The PDK used here is IHP SG13G2 with a modified .lib file: the timing, capacitance and power values were changed, while the .lef, .gds and wire RC files are unchanged. All results below are for the modified .lib, and differ from what the original PDK gives.

==> src/rtl/cpu_run_ctrl.sv <==
// Host-side run controller: loads two operands into Datapath data memory, releases the Datapath,
// then waits for a PC self-loop (halt) or a cycle budget (timeout). Abort input: RUN_CTRL_ABORT_EN.
module cpu_run_ctrl #(
  parameter int ADDR_W      = 10,
  parameter int CYC_W       = 16,
  parameter int MAX_CYCLES  = 1000,
  parameter int HALT_STABLE = 4,
  parameter int OPA_ADDR    = 0,
  parameter int OPB_ADDR    = 1
) (
  input  logic              clk,
  input  logic              rst,
  input  logic              start,
  input  logic [31:0]       op_a,
  input  logic [31:0]       op_b,
  input  logic [31:0]       pc_in,
  input  logic [31:0]       res_in,
`ifdef RUN_CTRL_ABORT_EN
  input  logic              abort,
  output logic              aborted,
`endif
  output logic              cpu_rst,
  output logic              dm_we,
  output logic [ADDR_W-1:0] dm_addr,
  output logic [31:0]       dm_wdata,
  output logic              busy,
  output logic              done,
  output logic              timeout,
  output logic [31:0]       result,
  output logic [CYC_W-1:0]  cycles
);

  localparam int              ST_W    = $clog2(HALT_STABLE);
  localparam logic [ST_W-1:0] ST_MAX  = ST_W'(HALT_STABLE - 1);
  localparam logic [CYC_W-1:0] CYC_MAX = CYC_W'(MAX_CYCLES);

  typedef enum logic [2:0] {S_IDLE, S_LOAD_A, S_LOAD_B, S_RELEASE, S_RUN, S_DONE} state_t;

  state_t            state_q, state_d;
  logic [31:0]       opb_q, opb_d;
  logic [31:0]       pc_prev, pc_prev_d;
  logic [ST_W-1:0]   stable_q, stable_d, stable_inc;
  logic [CYC_W-1:0]  cycles_inc, cycles_d;
  logic              accept, in_run, pc_match, halt, expired, abort_hit;
  logic              cpu_rst_d, dm_we_d, busy_d, done_d, timeout_d;
  logic [ADDR_W-1:0] dm_addr_d;
  logic [31:0]       dm_wdata_d, result_d;

  assign accept     = start && (state_q == S_IDLE || state_q == S_DONE);
  assign in_run     = (state_q == S_RUN);
  assign pc_match   = (pc_in == pc_prev);
  assign stable_inc = (stable_q == ST_MAX) ? stable_q : stable_q + ST_W'(1);
  assign halt       = in_run && pc_match && (stable_inc == ST_MAX);
  assign cycles_inc = cycles + CYC_W'(1);
  assign expired    = in_run && (cycles_inc == CYC_MAX);

`ifdef RUN_CTRL_ABORT_EN
  logic aborted_d;
  assign abort_hit = abort && (state_q inside {S_LOAD_A, S_LOAD_B, S_RELEASE, S_RUN});
`else
  assign abort_hit = 1'b0;
`endif

  // NOTE: sequential state uses non-blocking assignments so every register samples pre-edge values.
  always_ff @(posedge clk or negedge rst) begin
    if (!rst) state_q <= S_IDLE;
    else      state_q <= state_d;
  end

  // NOTE: every always_comb output gets a default first, so no path can infer a latch.
  always_comb begin
    state_d = state_q;
    unique case (state_q)
      S_IDLE, S_DONE: if (start) state_d = S_LOAD_A;
      S_LOAD_A:       state_d = S_LOAD_B;
      S_LOAD_B:       state_d = S_RELEASE;
      S_RELEASE:      state_d = S_RUN;
      S_RUN:          if (halt || expired) state_d = S_DONE;
      default:        state_d = S_IDLE;
    endcase
    if (abort_hit) state_d = S_DONE;
  end

  // Outputs are registered, so their next values are decoded from the next state.
  always_comb begin
    cpu_rst_d  = (state_d != S_RUN);
    dm_we_d    = (state_d == S_LOAD_A) || (state_d == S_LOAD_B);
    busy_d     = state_d inside {S_LOAD_A, S_LOAD_B, S_RELEASE, S_RUN};
    done_d     = (state_d == S_DONE);
    dm_addr_d  = dm_addr;
    dm_wdata_d = dm_wdata;
    opb_d      = opb_q;
    timeout_d  = timeout;
    result_d   = result;
    cycles_d   = cycles;
    stable_d   = stable_q;
    pc_prev_d  = pc_prev;

    if (state_d == S_LOAD_A) begin
      dm_addr_d  = ADDR_W'(OPA_ADDR);
      dm_wdata_d = op_a;
    end else if (state_d == S_LOAD_B) begin
      dm_addr_d  = ADDR_W'(OPB_ADDR);
      dm_wdata_d = opb_q;
    end

    if (accept) begin
      opb_d     = op_b;
      timeout_d = 1'b0;
      cycles_d  = '0;
    end

    if (state_q == S_RELEASE) begin
      cycles_d = '0;
      stable_d = '0;
    end

    if (in_run) begin
      cycles_d  = cycles_inc;
      pc_prev_d = pc_in;
      stable_d  = pc_match ? stable_inc : '0;
      // Halt beats a coincident timeout; abort beats both and keeps the old result.
      if ((halt || expired) && !abort_hit) begin
        result_d  = res_in;
        timeout_d = expired && !halt;
      end
    end

    if (abort_hit) timeout_d = 1'b0;
  end

`ifdef RUN_CTRL_ABORT_EN
  always_comb begin
    aborted_d = aborted;
    if (accept)    aborted_d = 1'b0;
    if (abort_hit) aborted_d = 1'b1;
  end
`endif

  always_ff @(posedge clk or negedge rst) begin
    if (!rst) begin
      cpu_rst  <= 1'b1;
      dm_we    <= 1'b0;
      dm_addr  <= '0;
      dm_wdata <= '0;
      busy     <= 1'b0;
      done     <= 1'b0;
      timeout  <= 1'b0;
      result   <= '0;
      cycles   <= '0;
      opb_q    <= '0;
      pc_prev  <= '0;
      stable_q <= '0;
`ifdef RUN_CTRL_ABORT_EN
      aborted  <= 1'b0;
`endif
    end else begin
      cpu_rst  <= cpu_rst_d;
      dm_we    <= dm_we_d;
      dm_addr  <= dm_addr_d;
      dm_wdata <= dm_wdata_d;
      busy     <= busy_d;
      done     <= done_d;
      timeout  <= timeout_d;
      result   <= result_d;
      cycles   <= cycles_d;
      opb_q    <= opb_d;
      pc_prev  <= pc_prev_d;
      stable_q <= stable_d;
`ifdef RUN_CTRL_ABORT_EN
      aborted  <= aborted_d;
`endif
    end
  end

endmodule

==> config.mk <==
export PLATFORM = ihp-sg13g2
export DESIGN_NAME = cpu_run_ctrl
export DESIGN_NICKNAME = d
export VERILOG_FILES = /design/src/rtl/cpu_run_ctrl.sv
export SDC_FILE = /design/constraint.sdc
export NUM_CORES = 1
export LEC_CHECK = 0
export BUFFER_PORTS_ARGS = -buffer_cell sg13g2_buf_4
export CAP_MARGIN = 20
export CORE_MARGIN = 20
export CORE_UTILIZATION = 42
export DETAILED_ROUTE_END_ITERATION = 8
export GPL_TIMING_DRIVEN = 0
export LIB_FILES = /design/modified/sg13g2_stdcell_typ_1p20V_25C.lib
export PLACE_DENSITY = 0.64
export SYNTH_ARGS = -nofsm -noshare
export SYNTH_HDL_FRONTEND = slang
export SYNTH_SLANG_ARGS = --single-unit
==> constraint.sdc <==
create_clock -name clk -period 6.71 [get_ports clk]
set_input_delay 1.342 -clock clk [delete_from_list [all_inputs] [get_ports clk]]
set_output_delay 1.342 -clock clk [all_outputs]
set_load 0.005 [all_outputs]
==> ihp-sg13g2_excerpts/config.mk <==
# From ihp-sg13g2/config.mk (excerpt)
# The design's config.mk overrides what is set with ?=.
export DONT_USE_CELLS += \
sg13g2_lgcp_1 \
sg13g2_sighold \
sg13g2_slgcp_1 \
sg13g2_dfrbp_2
export IO_PLACER_V ?= Metal2
export IO_PLACER_H ?= Metal3
export MIN_ROUTING_LAYER    ?= Metal2
export MAX_ROUTING_LAYER    ?= Metal5
==> ihp-sg13g2_excerpts/tech.lef <==
# From ihp-sg13g2/lef/sg13g2_tech.lef (excerpt)
LAYER Metal1
  TYPE ROUTING ;
  DIRECTION HORIZONTAL ;
  PITCH 0.42 ;
  WIDTH 0.16 ;
END Metal1
LAYER Metal2
  TYPE ROUTING ;
  DIRECTION VERTICAL ;
  PITCH 0.48 ;
  WIDTH 0.20 ;
END Metal2
LAYER Metal3
  TYPE ROUTING ;
  DIRECTION HORIZONTAL ;
  PITCH 0.42 ;
  WIDTH 0.20 ;
END Metal3
LAYER Metal4
  TYPE ROUTING ;
  DIRECTION VERTICAL ;
  PITCH 0.48 ;
  WIDTH 0.20 ;
END Metal4
LAYER Metal5
  TYPE ROUTING ;
  DIRECTION HORIZONTAL ;
  PITCH 0.42 ;
  WIDTH 0.20 ;
END Metal5
# From ihp-sg13g2/lef/sg13g2_stdcell.lef (excerpt)
SITE CoreSite
  CLASS CORE ;
  SIZE 0.48 BY 3.78 ;
END CoreSite
==> ihp-sg13g2_excerpts/setRC.tcl <==
# From ihp-sg13g2/setRC.tcl (excerpt)
# Resistance in kohm and capacitance in pF, per um of wire. Final timing uses extracted values instead.
set_layer_rc -layer Metal2 -resistance 2.53519E-03 -capacitance 1.69121E-04
set_layer_rc -layer Metal3 -resistance 1.54329E-03 -capacitance 1.82832E-04
set_layer_rc -layer Metal4 -resistance 6.31424E-04 -capacitance 1.66454E-04
set_layer_rc -layer Metal5 -resistance 6.84051E-04 -capacitance 8.57431E-05
set_wire_rc -signal -resistance 2.07259E-03 -capacitance 1.73072E-04
set_wire_rc -clock -resistance 2.48603E-03 -capacitance 1.44812E-04
==> ihp-sg13g2_excerpts/modified/cells.lib <==
/* modified .lib: these are not the original PDK's values */
/* An excerpt, not the whole library; the values are the modified ones that the flow read. It holds,
   for a selection of cell families, the type with the most total area after synthesis of the first
   run. Some cells of the worst setup path after synthesis of the first run are included. Delay
   tables are given for some arcs of that path, cut to the rows and columns near its slews and
   loads. Of an arc's conditions, only those that set its delay on the path are kept. The other
   tables are samples, cut to their first index points. Other cells, attributes and tables are
   omitted. */
/* /design/modified/sg13g2_stdcell_typ_1p20V_25C.lib (modified) */
library (sg13g2_stdcell_typ_1p20V_25C) {
  delay_model : table_lookup;
  capacitive_load_unit (1,pf);
  leakage_power_unit : "1pW";
  time_unit : "1ns";
  voltage_unit : "1V";
  nom_voltage : 1.2;
  power_lut_template (POWER_7x7ds1) {
    variable_1 : input_transition_time;
    variable_2 : total_output_net_capacitance;
  }
  lu_table_template (TIMING_DELAY_7x7ds1) {
    variable_1 : input_net_transition;
    variable_2 : total_output_net_capacitance;
  }
  power_lut_template (passive_POWER_7x1ds1) {
    variable_1 : input_transition_time;
  }
  cell (sg13g2_a21oi_1) {
    area : 9.072;
    cell_leakage_power : 111.043;
    pin (Y) {
      direction : "output";
      function : "!((A1*A2)+B1)";
      max_capacitance : 0.3;
    }
    pin (A1) {
      direction : "input";
      capacitance : 0.00346601;
    }
    pin (A2) {
      direction : "input";
      capacitance : 0.00350691;
    }
    pin (B1) {
      direction : "input";
      capacitance : 0.00331003;
    }
  }
  cell (sg13g2_a22oi_1) {
    area : 10.8486;
    pin (Y) {
      direction : "output";
      function : "!((A1*A2)+(B1*B2))";
      max_capacitance : 0.3;
      timing () {
        related_pin : "B1";
        timing_sense : negative_unate;
        timing_type : combinational;
        when : "(A1 * !A2)";
        cell_fall (TIMING_DELAY_7x7ds1) {
          index_1 ("0.174, 0.3294");
          index_2 ("0.001, 0.0234, 0.039");
          values ( \
            "0.0880171, 0.219478, 0.293251", \
            "0.111129, 0.275884, 0.358747" \
          );
        }
      }
    }
    pin (A1) {
      direction : "input";
      capacitance : 0.00356915;
    }
    pin (A2) {
      direction : "input";
      capacitance : 0.00356004;
    }
    pin (B1) {
      direction : "input";
      capacitance : 0.00349355;
    }
    pin (B2) {
      direction : "input";
      capacitance : 0.0034677;
    }
  }
  cell (sg13g2_and2_1) {
    area : 9.072;
    cell_leakage_power : 173.389;
    pin (X) {
      direction : "output";
      function : "(A*B)";
      max_capacitance : 0.3;
      timing () {
        related_pin : "A";
        timing_sense : positive_unate;
        timing_type : combinational;
        cell_rise (TIMING_DELAY_7x7ds1) {
          index_1 ("0.0186, 0.0966");
          index_2 ("0.001, 0.0234, 0.039");
          values ( \
            "0.109391, 0.222885, 0.294995", \
            "0.162504, 0.277604, 0.349589" \
          );
        }
      }
    }
    pin (A) {
      direction : "input";
      capacitance : 0.00300022;
    }
    pin (B) {
      direction : "input";
      capacitance : 0.00299262;
    }
  }
  cell (sg13g2_buf_1) {
    area : 7.2576;
    cell_leakage_power : 73.9124;
    pin (X) {
      direction : "output";
      function : "A";
      max_capacitance : 0.3;
    }
    pin (A) {
      direction : "input";
      capacitance : 0.00255763;
    }
  }
  cell (sg13g2_buf_8) {
    area : 23.5872;
    pin (X) {
      direction : "output";
      function : "A";
      max_capacitance : 2.4;
      timing () {
        related_pin : "A";
        timing_sense : positive_unate;
        timing_type : combinational;
        cell_fall (TIMING_DELAY_7x7ds1) {
          index_1 ("0.0966, 0.174, 0.3294");
          index_2 ("0.001, 0.1872");
          values ( \
            "0.12124, 0.202011", \
            "0.151174, 0.234563", \
            "0.194416, 0.28372" \
          );
        }
      }
    }
    pin (A) {
      direction : "input";
      capacitance : 0.00967933;
    }
  }
  cell (sg13g2_dfrbpq_1) {
    area : 48.9888;
    cell_leakage_power : 561.568;
    pin (Q) {
      direction : "output";
      function : "IQ";
      max_capacitance : 0.3;
      timing () {
        related_pin : "CLK";
        timing_sense : non_unate;
        timing_type : rising_edge;
        cell_rise (TIMING_DELAY_7x7ds1) {
          index_1 ("0.0186, 0.0966, 0.174");
          index_2 ("0.001, 0.0234, 0.039");
          values ( \
            "0.168817, 0.23928, 0.286062", \
            "0.209394, 0.280478, 0.327385", \
            "0.237116, 0.30807, 0.354965" \
          );
        }
      }
    }
    pin (CLK) {
      direction : "input";
      capacitance : 0.00321283;
      internal_power () {
        rise_power (passive_POWER_7x1ds1) {
          index_1 ("0.0186, 0.0966");
          values ( \
            "0.0199947, 0.0192955" \
          );
        }
      }
    }
    pin (D) {
      direction : "input";
      capacitance : 0.00164676;
    }
    pin (RESET_B) {
      direction : "input";
      capacitance : 0.00590053;
    }
    ff (IQ,IQN) {
      clear : "RESET_B'";
      clocked_on : "CLK";
      next_state : "D";
    }
  }
  cell (sg13g2_inv_1) {
    area : 5.4432;
    cell_leakage_power : 69.3035;
    pin (Y) {
      direction : "output";
      function : "!(A)";
      max_capacitance : 0.3;
      timing () {
        related_pin : "A";
        timing_sense : negative_unate;
        timing_type : combinational;
        cell_rise (TIMING_DELAY_7x7ds1) {
          index_1 ("0.0186, 0.0966");
          index_2 ("0.001, 0.0234, 0.039");
          values ( \
            "0.0213873, 0.0882928, 0.133262", \
            "0.0414267, 0.132474, 0.179236" \
          );
        }
      }
    }
    pin (A) {
      direction : "input";
      capacitance : 0.00298215;
    }
  }
  cell (sg13g2_mux2_1) {
    area : 18.144;
    cell_leakage_power : 280.826;
    pin (X) {
      direction : "output";
      function : "(!S*A0)+(S*A1)";
      max_capacitance : 0.3;
      internal_power () {
        related_pin : "S";
        rise_power (POWER_7x7ds1) {
          index_1 ("0.0186, 0.0966");
          index_2 ("0.001, 0.0234");
          values ( \
            "0.0127982, 0.0133349", \
            "0.0126695, 0.0131789" \
          );
        }
      }
    }
    pin (A0) {
      direction : "input";
      capacitance : 0.00283616;
    }
    pin (A1) {
      direction : "input";
      capacitance : 0.0029423;
    }
    pin (S) {
      direction : "input";
      capacitance : 0.00515132;
    }
  }
  cell (sg13g2_mux2_2) {
    area : 19.9584;
    pin (X) {
      direction : "output";
      function : "(!S*A0)+(S*A1)";
      max_capacitance : 0.6;
      timing () {
        related_pin : "S";
        timing_sense : positive_unate;
        timing_type : combinational;
        when : "(!A0 * A1)";
        cell_fall (TIMING_DELAY_7x7ds1) {
          index_1 ("0.0186, 0.0966");
          index_2 ("0.001, 0.0468");
          values ( \
            "0.161699, 0.260123", \
            "0.200975, 0.299391" \
          );
        }
      }
    }
    pin (A0) {
      direction : "input";
      capacitance : 0.00282752;
    }
    pin (A1) {
      direction : "input";
      capacitance : 0.00293278;
    }
    pin (S) {
      direction : "input";
      capacitance : 0.00514302;
    }
  }
  cell (sg13g2_nand2_1) {
    area : 7.2576;
    cell_leakage_power : 101.557;
    pin (Y) {
      direction : "output";
      function : "!(A*B)";
      max_capacitance : 0.3;
    }
    pin (A) {
      direction : "input";
      capacitance : 0.0034054;
    }
    pin (B) {
      direction : "input";
      capacitance : 0.00351418;
    }
  }
  cell (sg13g2_nand4_1) {
    area : 10.8864;
    pin (Y) {
      direction : "output";
      function : "!(A*B*C*D)";
      max_capacitance : 0.3;
      timing () {
        related_pin : "D";
        timing_sense : negative_unate;
        timing_type : combinational;
        cell_fall (TIMING_DELAY_7x7ds1) {
          index_1 ("0.174, 0.3294");
          index_2 ("0.001, 0.0234");
          values ( \
            "0.198605, 0.492095", \
            "0.239409, 0.555804" \
          );
        }
      }
    }
    pin (A) {
      direction : "input";
      capacitance : 0.00338782;
    }
    pin (B) {
      direction : "input";
      capacitance : 0.0035522;
    }
    pin (C) {
      direction : "input";
      capacitance : 0.0035743;
    }
    pin (D) {
      direction : "input";
      capacitance : 0.00353922;
    }
  }
  cell (sg13g2_nor2b_1) {
    area : 9.072;
    cell_leakage_power : 168.033;
    pin (Y) {
      direction : "output";
      function : "!(A+!B_N)";
      max_capacitance : 0.3;
    }
    pin (A) {
      direction : "input";
      capacitance : 0.00248496;
    }
    pin (B_N) {
      direction : "input";
      capacitance : 0.00192604;
    }
  }
  cell (sg13g2_nor4_1) {
    area : 10.8864;
    pin (Y) {
      direction : "output";
      function : "!(A+B+C+D)";
      max_capacitance : 0.3;
      timing () {
        related_pin : "A";
        timing_sense : negative_unate;
        timing_type : combinational;
        cell_rise (TIMING_DELAY_7x7ds1) {
          index_1 ("0.0186, 0.0966");
          index_2 ("0.001, 0.0234");
          values ( \
            "0.217836, 0.719292", \
            "0.265383, 0.768305" \
          );
        }
      }
    }
    pin (A) {
      direction : "input";
      capacitance : 0.00253874;
    }
    pin (B) {
      direction : "input";
      capacitance : 0.00255255;
    }
    pin (C) {
      direction : "input";
      capacitance : 0.00252648;
    }
    pin (D) {
      direction : "input";
      capacitance : 0.0024077;
    }
  }
  cell (sg13g2_nor4_2) {
    area : 21.7728;
    pin (Y) {
      direction : "output";
      function : "!(A+B+C+D)";
      max_capacitance : 0.6;
      timing () {
        related_pin : "A";
        timing_sense : negative_unate;
        timing_type : combinational;
        cell_rise (TIMING_DELAY_7x7ds1) {
          index_1 ("0.174, 0.3294");
          index_2 ("0.001, 0.0468, 0.078");
          values ( \
            "0.28823, 0.81151, 1.15978", \
            "0.330762, 0.876031, 1.22544" \
          );
        }
      }
    }
    pin (A) {
      direction : "input";
      capacitance : 0.00489505;
    }
    pin (B) {
      direction : "input";
      capacitance : 0.00485959;
    }
    pin (C) {
      direction : "input";
      capacitance : 0.00482125;
    }
    pin (D) {
      direction : "input";
      capacitance : 0.00470387;
    }
  }
  cell (sg13g2_o21ai_1) {
    area : 9.072;
    cell_leakage_power : 108.91;
    pin (Y) {
      direction : "output";
      function : "!((A1+A2)*B1)";
      max_capacitance : 0.3;
      timing () {
        related_pin : "A1";
        timing_sense : negative_unate;
        timing_type : combinational;
        cell_rise (TIMING_DELAY_7x7ds1) {
          index_1 ("0.0186, 0.0966");
          index_2 ("0.001, 0.0234, 0.039");
          values ( \
            "0.100931, 0.337677, 0.499786", \
            "0.143976, 0.386608, 0.549145" \
          );
        }
      }
      internal_power () {
        related_pin : "B1";
        rise_power (POWER_7x7ds1) {
          index_1 ("0.0186, 0.0966");
          index_2 ("0.001, 0.0234");
          values ( \
            "0.00284813, 0.00371182", \
            "0.0025902, 0.00331488" \
          );
        }
      }
    }
    pin (A1) {
      direction : "input";
      capacitance : 0.003911;
    }
    pin (A2) {
      direction : "input";
      capacitance : 0.0038751;
    }
    pin (B1) {
      direction : "input";
      capacitance : 0.00372317;
    }
  }
  cell (sg13g2_or2_1) {
    area : 9.072;
    cell_leakage_power : 74.6817;
    pin (X) {
      direction : "output";
      function : "(A+B)";
      max_capacitance : 0.3;
      timing () {
        related_pin : "A";
        timing_sense : positive_unate;
        timing_type : combinational;
        cell_rise (TIMING_DELAY_7x7ds1) {
          index_1 ("0.0186, 0.0966");
          index_2 ("0.001, 0.0234");
          values ( \
            "0.081168, 0.176171", \
            "0.134684, 0.23044" \
          );
        }
      }
    }
    pin (A) {
      direction : "input";
      capacitance : 0.00229594;
    }
    pin (B) {
      direction : "input";
      capacitance : 0.00213632;
    }
  }
  cell (sg13g2_tielo) {
    area : 7.2576;
    cell_leakage_power : 71.153;
    pin (L_LO) {
      direction : "output";
      function : "0";
    }
  }
  cell (sg13g2_xor2_1) {
    area : 14.5152;
    cell_leakage_power : 249.503;
    pin (X) {
      direction : "output";
      function : "(A^B)";
      max_capacitance : 0.3;
      timing () {
        related_pin : "A";
        timing_sense : positive_unate;
        timing_type : combinational;
        when : "!B";
        cell_fall (TIMING_DELAY_7x7ds1) {
          index_1 ("0.0186, 0.0966");
          index_2 ("0.001, 0.0234, 0.039");
          values ( \
            "0.129732, 0.220801, 0.273214", \
            "0.172541, 0.265111, 0.317784" \
          );
        }
      }
    }
    pin (A) {
      direction : "input";
      capacitance : 0.00453876;
    }
    pin (B) {
      direction : "input";
      capacitance : 0.00405713;
    }
  }
}
# results with the modified .lib
======== Word level (Yosys, flattened, before mapping) ========
Cells that the tools add are included.
W data, S select, Z words.
operators by class
  $add $sub $neg .......................... 2
  eq/ne operators ......................... 15
  reductions and logical operators ........ 16
  multiplexer cells ....................... 17
operator list
  kind                     count
  $mux W32                 2
  $mux W16                 3
  $eq A32 B32 Y1           1
  $mux W10                 2
  $add A16 B1 Y16 const B  1
  $eq A16 B10 Y1 const B   1
  $pmux W3 S5              1
  $eq A3 B2 Y1 const B     4
  $eq A3 B3 Y1 const B     4
  $mux W2                  4
  $eq A3 B1 Y1 const B     2
  $mux W3                  2
  $logic_and A1 B1 Y1      5
  $eq A2 B2 Y1 const B     2
  $reduce_bool A2 Y1       2
  $reduce_bool A4 Y1       1
  $logic_not A3 Y1         1
  $logic_or A1 B1 Y1       3
  $mux W1                  3
  $ne A3 B3 Y1 const B     1
  $reduce_bool A3 Y1       1
  $add A2 B1 Y2 const B    1
  $reduce_and A2 Y1        1
  $reduce_or A2 Y1         1
  $logic_not A1 Y1         1
storage, ports and cells
  bits of input ports ..................... 131
  output and inout port bits .............. 95
  word-level logic and storage cells ...... 63
  register bits ........................... 164

======== Logic depth before layout (Yosys ltp) ========
Gate-level depths: netlist of the first run.
  depth in word-level cells ............... 10
  gate-level depth with buffers ........... 11
  mapped depth without buffers ............ 6

======== Worst setup path after synthesis of the first run ========
No wires, ideal clock.
  kind .................................... input-to-reg
  start ................................... input pc_in[24]
  end ..................................... register result[0]
  cell stages on the path ................. 8
  buffers on the path ..................... 2
  setup time .............................. 0.136 ns
  path slack .............................. 3.549 ns
  data required time ...................... 6.574 ns
  arrival time ............................ 3.024 ns
  cell sequence ........................... xor2_1 > nor4_1 > nand4_1 > nor4_2 > a22oi_1 > buf_8 > buf_16 > mux2_2
between the ends
  word-level cells in the longest chain between the ends .. 5
RTL lines
  what                                RTL line  RTL
  from (decl)                         16        input logic [31:0] pc_in,
  $eq A32 B32 Y1                      51        assign pc_match = (pc_in == pc_prev);
  $logic_and A1 B1 Y1 (2 in a row)    53        assign halt = in_run && pc_match && (stable_inc == ST_MAX);
  $logic_or A1 B1 Y1                  123       if ((halt || expired) && !abort_hit) begin
  $reduce_and A2 Y1 (no source line)  -
  to (signal assigned)                165       result <= result_d;
  to (decl)                           29        output logic [31:0] result,
No other way between the ends.
A chain may end at the register's enable or synchronous reset.

======== Final worst setup path of the first run ========
  start ................................... input pc_in[24]
  end ..................................... register result[30]
Same word-level chain as after synthesis.

======== The excerpt's cells in the synthesized netlist of the first run ========
cells by type
  cell              count  area (um^2)
  dfrbpq_1          155    7593.3
  mux2_1            86     1560.4
  o21ai_1           63     571.5
  nor2b_1           55     499.0
  a21oi_1           44     399.2
  xor2_1            26     377.4
  nand2_1           51     370.1
  buf_1             34     246.8
  nor4_1            20     217.7
  mux2_2            10     199.6
  buf_8             4      94.3
  and2_1            6      54.4
  nand4_1           4      43.5
  inv_1             5      27.2
  or2_1             3      27.2
  nor4_2            1      21.8
  a22oi_1           1      10.8
  tielo             1      7.3
  other types (13)  62     694.9
  all cells         631    13016.5

======== Worst setup path after synthesis of the first run, arc by arc ========
No wires, ideal clock.
start of the path
  kind .................................... input-to-reg
  input arrival ........................... 1.3420 ns
arc by arc
  cell     arc      edge in and out  input slew (ns)  fanout  load (pF)  cell delay (ns)  output arrival (ns)
  xor2_1   A to X   fall to fall     0.0000           2       0.0051     0.1363           1.4783
  nor4_1   A to Y   fall to rise     0.0809           1       0.0037     0.3160           1.7943
  nand4_1  D to Y   rise to fall     0.2440           1       0.0050     0.2706           2.0649
  nor4_2   A to Y   fall to rise     0.1853           2       0.0067     0.3567           2.4216
  a22oi_1  B1 to Y  rise to fall     0.2571           1       0.0095     0.1571           2.5787
  buf_8    A to X   fall to fall     0.1196           9       0.0842     0.1666           2.7453
  buf_16   A to X   fall to fall     0.0597           10      0.0455     0.1097           2.8550
  mux2_2   S to X   fall to fall     0.0312           1       0.0017     0.1694           3.0244
end of the path
  arrival time ............................ 3.0244 ns
  data required time ...................... 6.5737 ns
  path slack .............................. 3.5492 ns

# results with the modified .lib
==> results of run 1 <==
Yosys cell counts, types with 5 or more instances:
master,number,share of area [%]
inv_1,5,0.21
nand2_1,51,2.8
buf_2,5,0.35
a21oi_1,44,3.1
and2_1,6,0.42
xor2_1,26,2.9
mux2_1,86,12
mux2_2,10,1.5
buf_1,34,1.9
nor2b_1,55,3.8
dfrbpq_1,155,58
nor2_1,18,1.0
o21ai_1,63,4.4
nor4_1,20,1.7
nand3_1,15,1.0
critical path: cells and delay by family:
kind                   cells  cell delay (ns)
multiplexers               1             0.24
XOR/XNOR                   1             0.18
AND/OR/NAND/NOR            3             1.15
AO/OA/AOI/OAI              1             0.20
buffers and inverters      5             1.04
area by class of cell:
type	instances	area, µm²
clock buffers	49	1500
plain buffers	48	552
fillers	1470	11700
inverters	5	27.2
tie cells	9	65.3
repair buffers	278	3590
multi-input cells	422	4840
clock inverters	5	27.2
flip-flops and latches	155	7590
cell families (layout without fill, tap and decap cells):
logic type,after synthesis,count (layout),share of synthesized area (%)
AND/OR/NAND/NOR,189,189,12.9
flip-flops,155,155,58.3
AO/OA/AOI/OAI,110,110,7.75
multiplexers,96,96,13.5
buffers and inverters,53,385,4.45
XOR/XNOR,27,27,3.01
other,1,9,0.0558
routing by layer:
metal | wire length [µm] | GRT usage (%) | part of all wire [%]
Metal3 | 14100 | 14.3 | 46
Metal5 | 0 | 0 | 0
Metal4 | 410 | 0 | 1.3
Metal2 | 16300 | 21.5 | 53
power groups by stage:
stage | registers (W) | clock network, W | logic (W)
after floorplan | 0.00315 | 0 | 0.000678
after global routing | 0.00318 | 0.00155 | 0.00119
final | 0.00315 | 0.00149 | 0.00111
after global placement | 0.00317 | 0 | 0.00105
after CTS | 0.00316 | 0.00150 | 0.00112
after detailed placement | 0.00318 | 0 | 0.00111
path summary, 6_finish.rpt:
kind                                     to
worst max-delay path             result[30]
worst min-delay path             pc_prev[0]
worst max register to register   result[30]
worst min register to register   pc_prev[0]
max in group asynchronous       pc_prev[17]
min in group asynchronous         cycles[3]
state kept, by name (all words and copies together) (netlist names):
signal,cells
state_q,3
result,32
done,1
dm_we,1
cpu_rst,1
opb_q,32
pc_prev,32
dm_wdata,32
stable_q,2
timeout,1
cycles,16
busy,1
dm_addr,1
stage by stage:
step / total power (W) / hold WS (ns) / utilization, %
detailed placement: 0.00429 / 0.362 / 55.7
CTS: 0.00578 / 0.374 / 60.9
global placement: 0.00422 / 0.350 / 54.2
finish: 0.00576 / 0.371 / 60.9
global route: 0.00592 / 0.380 / 60.9
floorplan: 0.00383 / 0.326 / -
==> impl_metrics.yaml, run 1 <==
synthesis:
  netlist_area_mm2: 0.0130
  synthCells: 631
  synth_cell_types: 31
  seq_area_frac_synth_pct: 58.3
  yosys_register_bits: 155
  synth_ff_type: "dfrbpq_1"
  yosysWarningCount: 1
  avgSynthCellArea_um2: 20.6
cts:
  clk_latency_ns: 0.48
  cts_sinks: 155
  cts_max_level: 5
  cts_hold_buffers: 0
  cts_tree: "built"
  cts_made_buffers: 49
  root_buffer: "buf_8"
  clk_pin_slew_ns: 0.03
  post_cts_resized: 0
  postCtsSetupRepairBufs: 0
  cts_buffer_depth: 3
sta:
  hold_viol_final: 0
  fin_crit_ns: 3.80
  post-route-period-util_pct: 56.6
  tightest_slew_ns: 0.549
  slew_headroom_pct: 78.1
  finalSetupTns_ns: 0
  setup_ws_ns: 2.91
  slew_violations: 0
  grt_setup_unrepaired: "false"
  fmax_ghz: 0.263
  setup_viol: 0
  finClkSkew_ns: 0.00584
  fanout_violations: 1
pwr:
  combinationalPowerShare_pct: 19.3
  ir_worst_vdd_mv: 3.02
  p_int_w: 0.00492
  power.share.clock_pct: 25.9
  pwr-share-seq_pct: 54.8
  p_switching_w: 0.000837
  power_density_mw_per_mm2: 317
  leakage_nw: 1010
  p_sw_share_pct: 14.5
placed_design:
  placed_area_mm2: 0.0167
  globalplace.congestion: 0.608
  portBuffers: 216
  placed_cells_incl_taps: 917
  pre_cts_slack_ns: 2.35
  hpwl_um: 25000
cells_and_area:
  layout.nets: 1099
  design_area_mm2: 0.0182
  drive_above_1_share_pct: 30.2
  final_common_cell: "buf_4"
  layout_common_cells: "218 x buf_4, 155 x dfrbpq_1, 96 x buf_1"
  final-instance-count-excl-fill: 971
  syn_to_final_growth_pct: 39.8
  antenna_cells: 0
drt:
  dr.pass1.iters: 4
  drt_iter0_drc: 237
  via_per_inst: 5.99
  postRouteAntennaNets: 0
  drc: 0
  wl_per_cell_um: 31.7
  vias: 5820
  routed_wirelength_um: 30800
global_routing:
  grt_use_total_pct: 8.76
  antenna_found_initial: 0
  grt_overflow: 0
  grt_max_degree: 17
  grt_pass1_wl_um: 46900
  grt_pass1_vias: 6395
setup_path:
  worst_ep_arrival_time_ns: 4.15
  cpPeakStageDelay_ns: 0.43
  r2r_cells: 12
  end_kind: "flop"
  path_cells: "buf_4 -> xor2_1 -> nor4_1 -> nand4_1 -> nor4_2 -> a22oi_1 -> buf_8 -> buf_1 -> buf_16 -> buf_1 -> mux2_1"
  path_common_cell: "buf_1"
  r2r-start: "state_q[1]"
  path_max_fanout: 8
  crit_start: "pc_in[24]"
  rrSetupSlack_ns: 3.35
  required_ns: 7.06
  start_kind: "input pin"
  critical_path_class: "in2reg"
  cp_slowest_cell: "nor4_2"
status:
  status: "finished, violations left"
  failed_checks: "fanout limit"
run:
  maxCapViolCount: 0
floorplan:
  rows: 45
  ios: 226
  tap_cells: 0
  core-area_mm2: 0.0299
  die_h_um: 216
  start_util_pct: 43.6
  dieWidth_um: 216
  die-area_mm2: 0.0467
worst_hold_path:
  worstHoldPathCells: 1
  hp-start: "pc_prev[0]"
  min_path_type: "reg2reg"
No activity file was read; power rests on OpenSTA's default activity.
==> inputs of run 2 (changes only) <==
- PLACE_DENSITY: 0.64 -> 0.67
- clock period: 6.71 -> 3.1 ns (I/O delays scaled with it)
# results with the modified .lib
==> run 2 against run 1 <==
  * The flow still finishes with violations (fanout limit)
  * Global-route usage is 0.057 points higher
  * Flip-flop and latch count unchanged
  * Worst hold slack got worse by 0.0061 ns
  * Via count rose by 0.69%
  * Sequential power rose by 120%
  * Clock skew up 0.018 ns
  * Sequential share of layout area shrank 0.45 points
==> impl_metrics.yaml, run 2 (synthesized netlist as in run 1, its figures left out) <==
placed_design:
  placed_cells_incl_taps: 914
  hpwl_um: 24800
  portBuffers: 216
  globalplace.congestion: 0.611
  placed_area_mm2: 0.0166
drt:
  postRouteAntennaNets: 0
  dr.pass1.iters: 4
  wl_per_cell_um: 31.3
  via_per_inst: 5.92
  drc: 0
  drt_iter0_drc: 231
  vias: 5860
  routed_wirelength_um: 31000
cts:
  root_buffer: "buf_8"
  cts_buffer_depth: 3
  cts_sinks: 155
  clk_latency_ns: 0.50
  cts_tree: "built"
  clk_pin_slew_ns: 0.03
  cts_hold_buffers: 0
  cts_max_level: 5
  cts_made_buffers: 49
cells_and_area:
  n_fill_cell: 1466
  antenna_cells: 0
  fin_util_pct: 61.5
  layout.nets: 1118
  drive_above_1_share_pct: 30.5
  design_area_mm2: 0.0184
  final-instance-count-excl-fill: 990
  syn_to_final_growth_pct: 41.3
  final_common_cell: "buf_4"
  layout_common_cells: "220 x buf_4, 155 x dfrbpq_1, 108 x buf_1"
setup_path:
  end_kind: "flop"
  cp_slowest_cell: "nor4_2"
  path_cells: "buf_8 -> buf_4 -> nor2_2 -> and2_1 -> buf_8 -> nand4_1 -> nor4_2 -> buf_2 -> buf_2 -> buf_1 -> buf_1 -> buf_1 -> buf_1 -> buf_1 -> buf_1 -> buf_2 -> buf_1 -> buf_1 -> and2_1 -> a21oi_1"
  path_common_cell: "buf_1"
  r2r-start: "state_q[1]"
  crit_start: "state_q[1]"
  start_kind: "flop"
  path_max_fanout: 8
  cpPeakStageDelay_ns: 0.48
  critPathTopFamily: "buffers and inverters"
  worst_ep_arrival_time_ns: 3.30
  critical_path_class: "reg2reg"
  critPathBufInv: 14
  required_ns: 3.46
pwr:
  leakage_nw: 995
  p_switching_w: 0.00183
  ir_worst_vdd_mv: 9.15
  pwr-share-seq_pct: 54.6
  combinationalPowerShare_pct: 19.7
  p_int_w: 0.0107
  power_density_mw_per_mm2: 681
  power.share.clock_pct: 25.7
  p_sw_share_pct: 14.6
sta:
  fin_crit_ns: 2.95
  finalSetupTns_ns: 0
  fanout_violations: 1
  fmax_ghz: 0.339
  hold_viol_final: 0
  finClkSkew_ns: 0.0238
  slew_headroom_pct: 77.4
  post-route-period-util_pct: 95.0
  tightest_slew_ns: 0.567
  setup_viol: 0
  slew_violations: 0
global_routing:
  metal4_usage_pct: 0
  use_metal2_pct: 21.2
  grt_util_metal3_pct: 14.7
  grt_pass1_vias: 6401
  grt_max_degree: 17
  antenna_found_initial: 0
  grt_overflow: 0
  busiest_layer: "Metal2"
  grt_use_total_pct: 8.82
  grt_pass1_wl_um: 46800
status:
  failed_checks: "fanout limit"
  status: "finished, violations left"
floorplan:
  dieWidth_um: 216
  die-area_mm2: 0.0467
  ios: 226
  tap_cells: 0
  rows: 45
  die_h_um: 216
  start_util_pct: 43.6
  core-area_mm2: 0.0299
worst_hold_path:
  hp-start: "pc_in[2]"
  min_path_type: "in2reg"
run:
  maxCapViolCount: 0
==> run 2: changes by cell type in the layout (fill, tap and decap cells not counted), sizes merged <==
cell,delta
buf,+19
==> run 2: timing repair <==
| action | 4_1_cts | 5_1_grt |
|---|---|---|
| setup buffers | 16 | 8 |
| pin swaps | 2 | 4 |
| resized for setup | 2 | 10 |
| setup endpoints to repair | 28 | 25 |
==> run 2: final timing paths <==
check / endpoint / slack [ns] / cells past startpoint
setup / recovery: timeout / 0.15 / 20
hold / removal: pc_prev[2] / 0.36 / 2
setup reg to reg: timeout / 0.15 / 20
hold reg to reg: cycles[3] / 0.37 / 1
max in group asynchronous: result[20] / 1.55 / 5
min in group asynchronous: opb_q[6] / 0.85 / 3
==> run 2: layout make-up <==
cell class                      instances  area (µm²)  area share [%]
Clock buffer                           49        1500            8.18
Clock inverter                          5        27.2           0.148
Tie cell                                9        65.3           0.355
Timing Repair Buffer                  297        3750            20.4
Buffer                                 48         561            3.05
Inverter                                5        27.2           0.148
Sequential cell                       155        7590            41.3
Multi-Input combinational cell        422        4860            26.4
==> run 2: power groups by stage <==
stage	Combinational (W)	Clock [W]	Sequential [W]
floorplan	0.00147	0	0.00681
global placement	0.00227	0	0.00687
CTS	0.00243	0.00325	0.00684
finish	0.00247	0.00322	0.00683
global route	0.00263	0.00335	0.00688
detailed placement	0.00240	0	0.00688
==> run 2: through the flow <==
stage                     total power (W)  hold WS (ns)  setup slack [ns]
final                              0.0125         0.364             0.154
after global routing               0.0129         0.283          -0.00110
after CTS                          0.0125         0.322            0.0317
after detailed placement          0.00928         0.360            -0.581
after global placement            0.00914         0.348             0.217
after floorplan                   0.00828         0.326             0.661
==> run 2: routing by layer <==
| layer | wire (µm) | up-vias |
|---|---|---|
| Metal5 | 12 | - |
| Metal4 | 482 | 2 |
| Metal3 | 14500 | 100 |
| Metal2 | 16000 | 2751 |
| Metal1 | - | 3007 |
==> inputs of run 3 (changes only) <==
- RECOVER_POWER: not set -> 100
# results with the modified .lib
==> run 3 against run 2 <==
  * The flow still finishes with violations (fanout limit)
  * Clock skew fell by 0.0027 ns
  * Register-to-register slack got worse by 0.02 ns
  * Count of clock-buffer cells in the layout did not move
  * Highest routed layer unchanged
  * Critical path depth fell by 6
  * Die area did not move
  * Flip-flop and latch count did not move
==> impl_metrics.yaml, run 3 (synthesized netlist as in run 1, its figures left out) <==
status:
  status: "finished, violations left"
  failed_checks: "fanout limit"
sta:
  finalSetupTns_ns: 0
  post-route-period-util_pct: 95.5
  hold_viol_final: 0
  fanout_violations: 1
  fmax_ghz: 0.338
  fin_crit_ns: 2.96
  slew_violations: 0
  slew_headroom_pct: 77.6
  whs_ns: 0.355
  finClkSkew_ns: 0.0211
  setup_viol: 0
  tightest_slew_ns: 0.561
  grt_setup_unrepaired: "false"
global_routing:
  antenna_found_initial: 0
  grt_pass1_vias: 6401
  grt_pass1_wl_um: 46800
  grt_use_total_pct: 8.82
  grt_max_degree: 17
  grt_overflow: 0
placed_design:
  globalplace.congestion: 0.611
  portBuffers: 216
  hpwl_um: 24800
  placed_area_mm2: 0.0166
  placed_cells_incl_taps: 914
cells_and_area:
  drive_above_1_share_pct: 21.5
  design_area_mm2: 0.0183
  n_fill_cell: 1477
  syn_to_final_growth_pct: 40.5
  layout_common_cells: "155 x dfrbpq_1, 133 x buf_4, 119 x buf_1"
  final_common_cell: "dfrbpq_1"
  final-instance-count-excl-fill: 990
  antenna_cells: 0
  layout.nets: 1118
floorplan:
  dieWidth_um: 216
  ios: 226
  die_h_um: 216
  core-area_mm2: 0.0299
  tap_cells: 0
  die-area_mm2: 0.0467
  start_util_pct: 43.6
  rows: 45
pwr:
  power.share.clock_pct: 25.9
  p_int_w: 0.0106
  power_density_mw_per_mm2: 679
  ir_worst_vdd_mv: 9.15
  combinationalPowerShare_pct: 19.2
  leakage_nw: 992
  p_switching_w: 0.00181
  p_sw_share_pct: 14.6
  pwr-share-seq_pct: 54.9
drt:
  wl_per_cell_um: 31.4
  vias: 5913
  dr.pass1.iters: 4
  via_per_inst: 5.97
  drc: 0
  postRouteAntennaNets: 0
  routed_wirelength_um: 31100
  drt_iter0_drc: 239
setup_path:
  path_max_fanout: 8
  critical_path_class: "reg2reg"
  r2r_end: "result[31]"
  start_kind: "flop"
  worst_ep_arrival_time_ns: 3.32
  required_ns: 3.46
  r2r_cells: 14
  end_kind: "flop"
  rrSetupSlack_ns: 0.14
  r2r-start: "state_q[1]"
cts:
  cts_sinks: 155
  clk_pin_slew_ns: 0.03
  cts_tree: "built"
  cts_buffer_depth: 3
  cts_max_level: 5
  clk_latency_ns: 0.49
  cts_made_buffers: 49
  root_buffer: "buf_8"
  cts_hold_buffers: 0
run:
  maxCapViolCount: 0
worst_hold_path:
  min_path_type: "reg2reg"
  holdPathEnd: "cycles[3]"
  hp-start: "cycles[3]"
  worstHoldPathCells: 1
-- run 3: cell types whose count changed in the layout (fill, tap and decap cells not counted), sizes merged --
cell and delta:
dlygate4sd2 +78, buf -78
-- run 3: critical path: stages, from the launching register on --
cell      delay (ns)
dfrbpq_1        0.20
buf_8           0.10
buf_4           0.11
nor2_2          0.15
and2_1          0.23
buf_8           0.13
nand4_1         0.18
nor4_2          0.48
buf_1           0.18
a22oi_1         0.11
buf_8           0.15
buf_4           0.16
buf_1           0.15
buf_1           0.25
mux2_2          0.25
-- run 3: power groups by stage --
stage                     Clock [W]  Combinational (W)  Sequential, W
after floorplan                   0            0.00147        0.00681
after global placement            0            0.00227        0.00687
after detailed placement          0            0.00240        0.00688
after CTS                   0.00325            0.00243        0.00684
after global routing        0.00335            0.00255        0.00686
final                       0.00322            0.00238        0.00681
-- run 3: how the worst max path moves through the flow --
stage	startpoint	slack [ns]	endpoint	depth (start not counted)
6_report	state_q[1]	0.14	result[31]	14
2_1_floorplan	pc_in[24]	0.66	result[0]	8
5_1_grt	pc_prev[5]	0.02	timeout	18
3_5_place_dp	pc_in[5]	-0.58	result[31]	11
4_1_cts	state_q[1]	0.03	timeout	22
3_3_place_gp	pc_in[5]	0.22	result[0]	9
-- run 3: layout make-up --
cell class                 count  area (µm²)  share of cell area (%)
sequential                   155        7590                    41.5
multi-input combinational    422        4860                    26.6
timing repair buffer         297        3690                    20.2
clock buffer                  49        1500                    8.23
buffer                        48         521                    2.85
tie                            9        65.3                   0.357
clock inverter                 5        27.2                   0.149
inverter                       5        27.2                   0.149
-- run 3: per-stage QoR --
stage | setup WS (ns) | power, W | utilization [%]
floorplan | 0.661 | 0.00828 | -
global placement | 0.217 | 0.00914 | 54.2
detailed placement | -0.581 | 0.00928 | 55.7
CTS | 0.0317 | 0.0125 | 61.2
global route | 0.0189 | 0.0128 | 61.2
finish | 0.138 | 0.0124 | 61.2
-- run 3: repair_timing --
action | CTS | global route
setup buffers | 16 | 8
setup endpoints to repair | 28 | 25
resized for setup | 2 | 10
pin swaps | 2 | 4
-- run 3: metal layers --
metal | up-vias | routed length, µm | GRT usage [%]
Metal2 | 2801 | 16100 | 21.2
Metal1 | 3005 | - | -
Metal3 | 103 | 14500 | 14.7
Metal5 | - | 64 | 0
Metal4 | 4 | 471 | 0
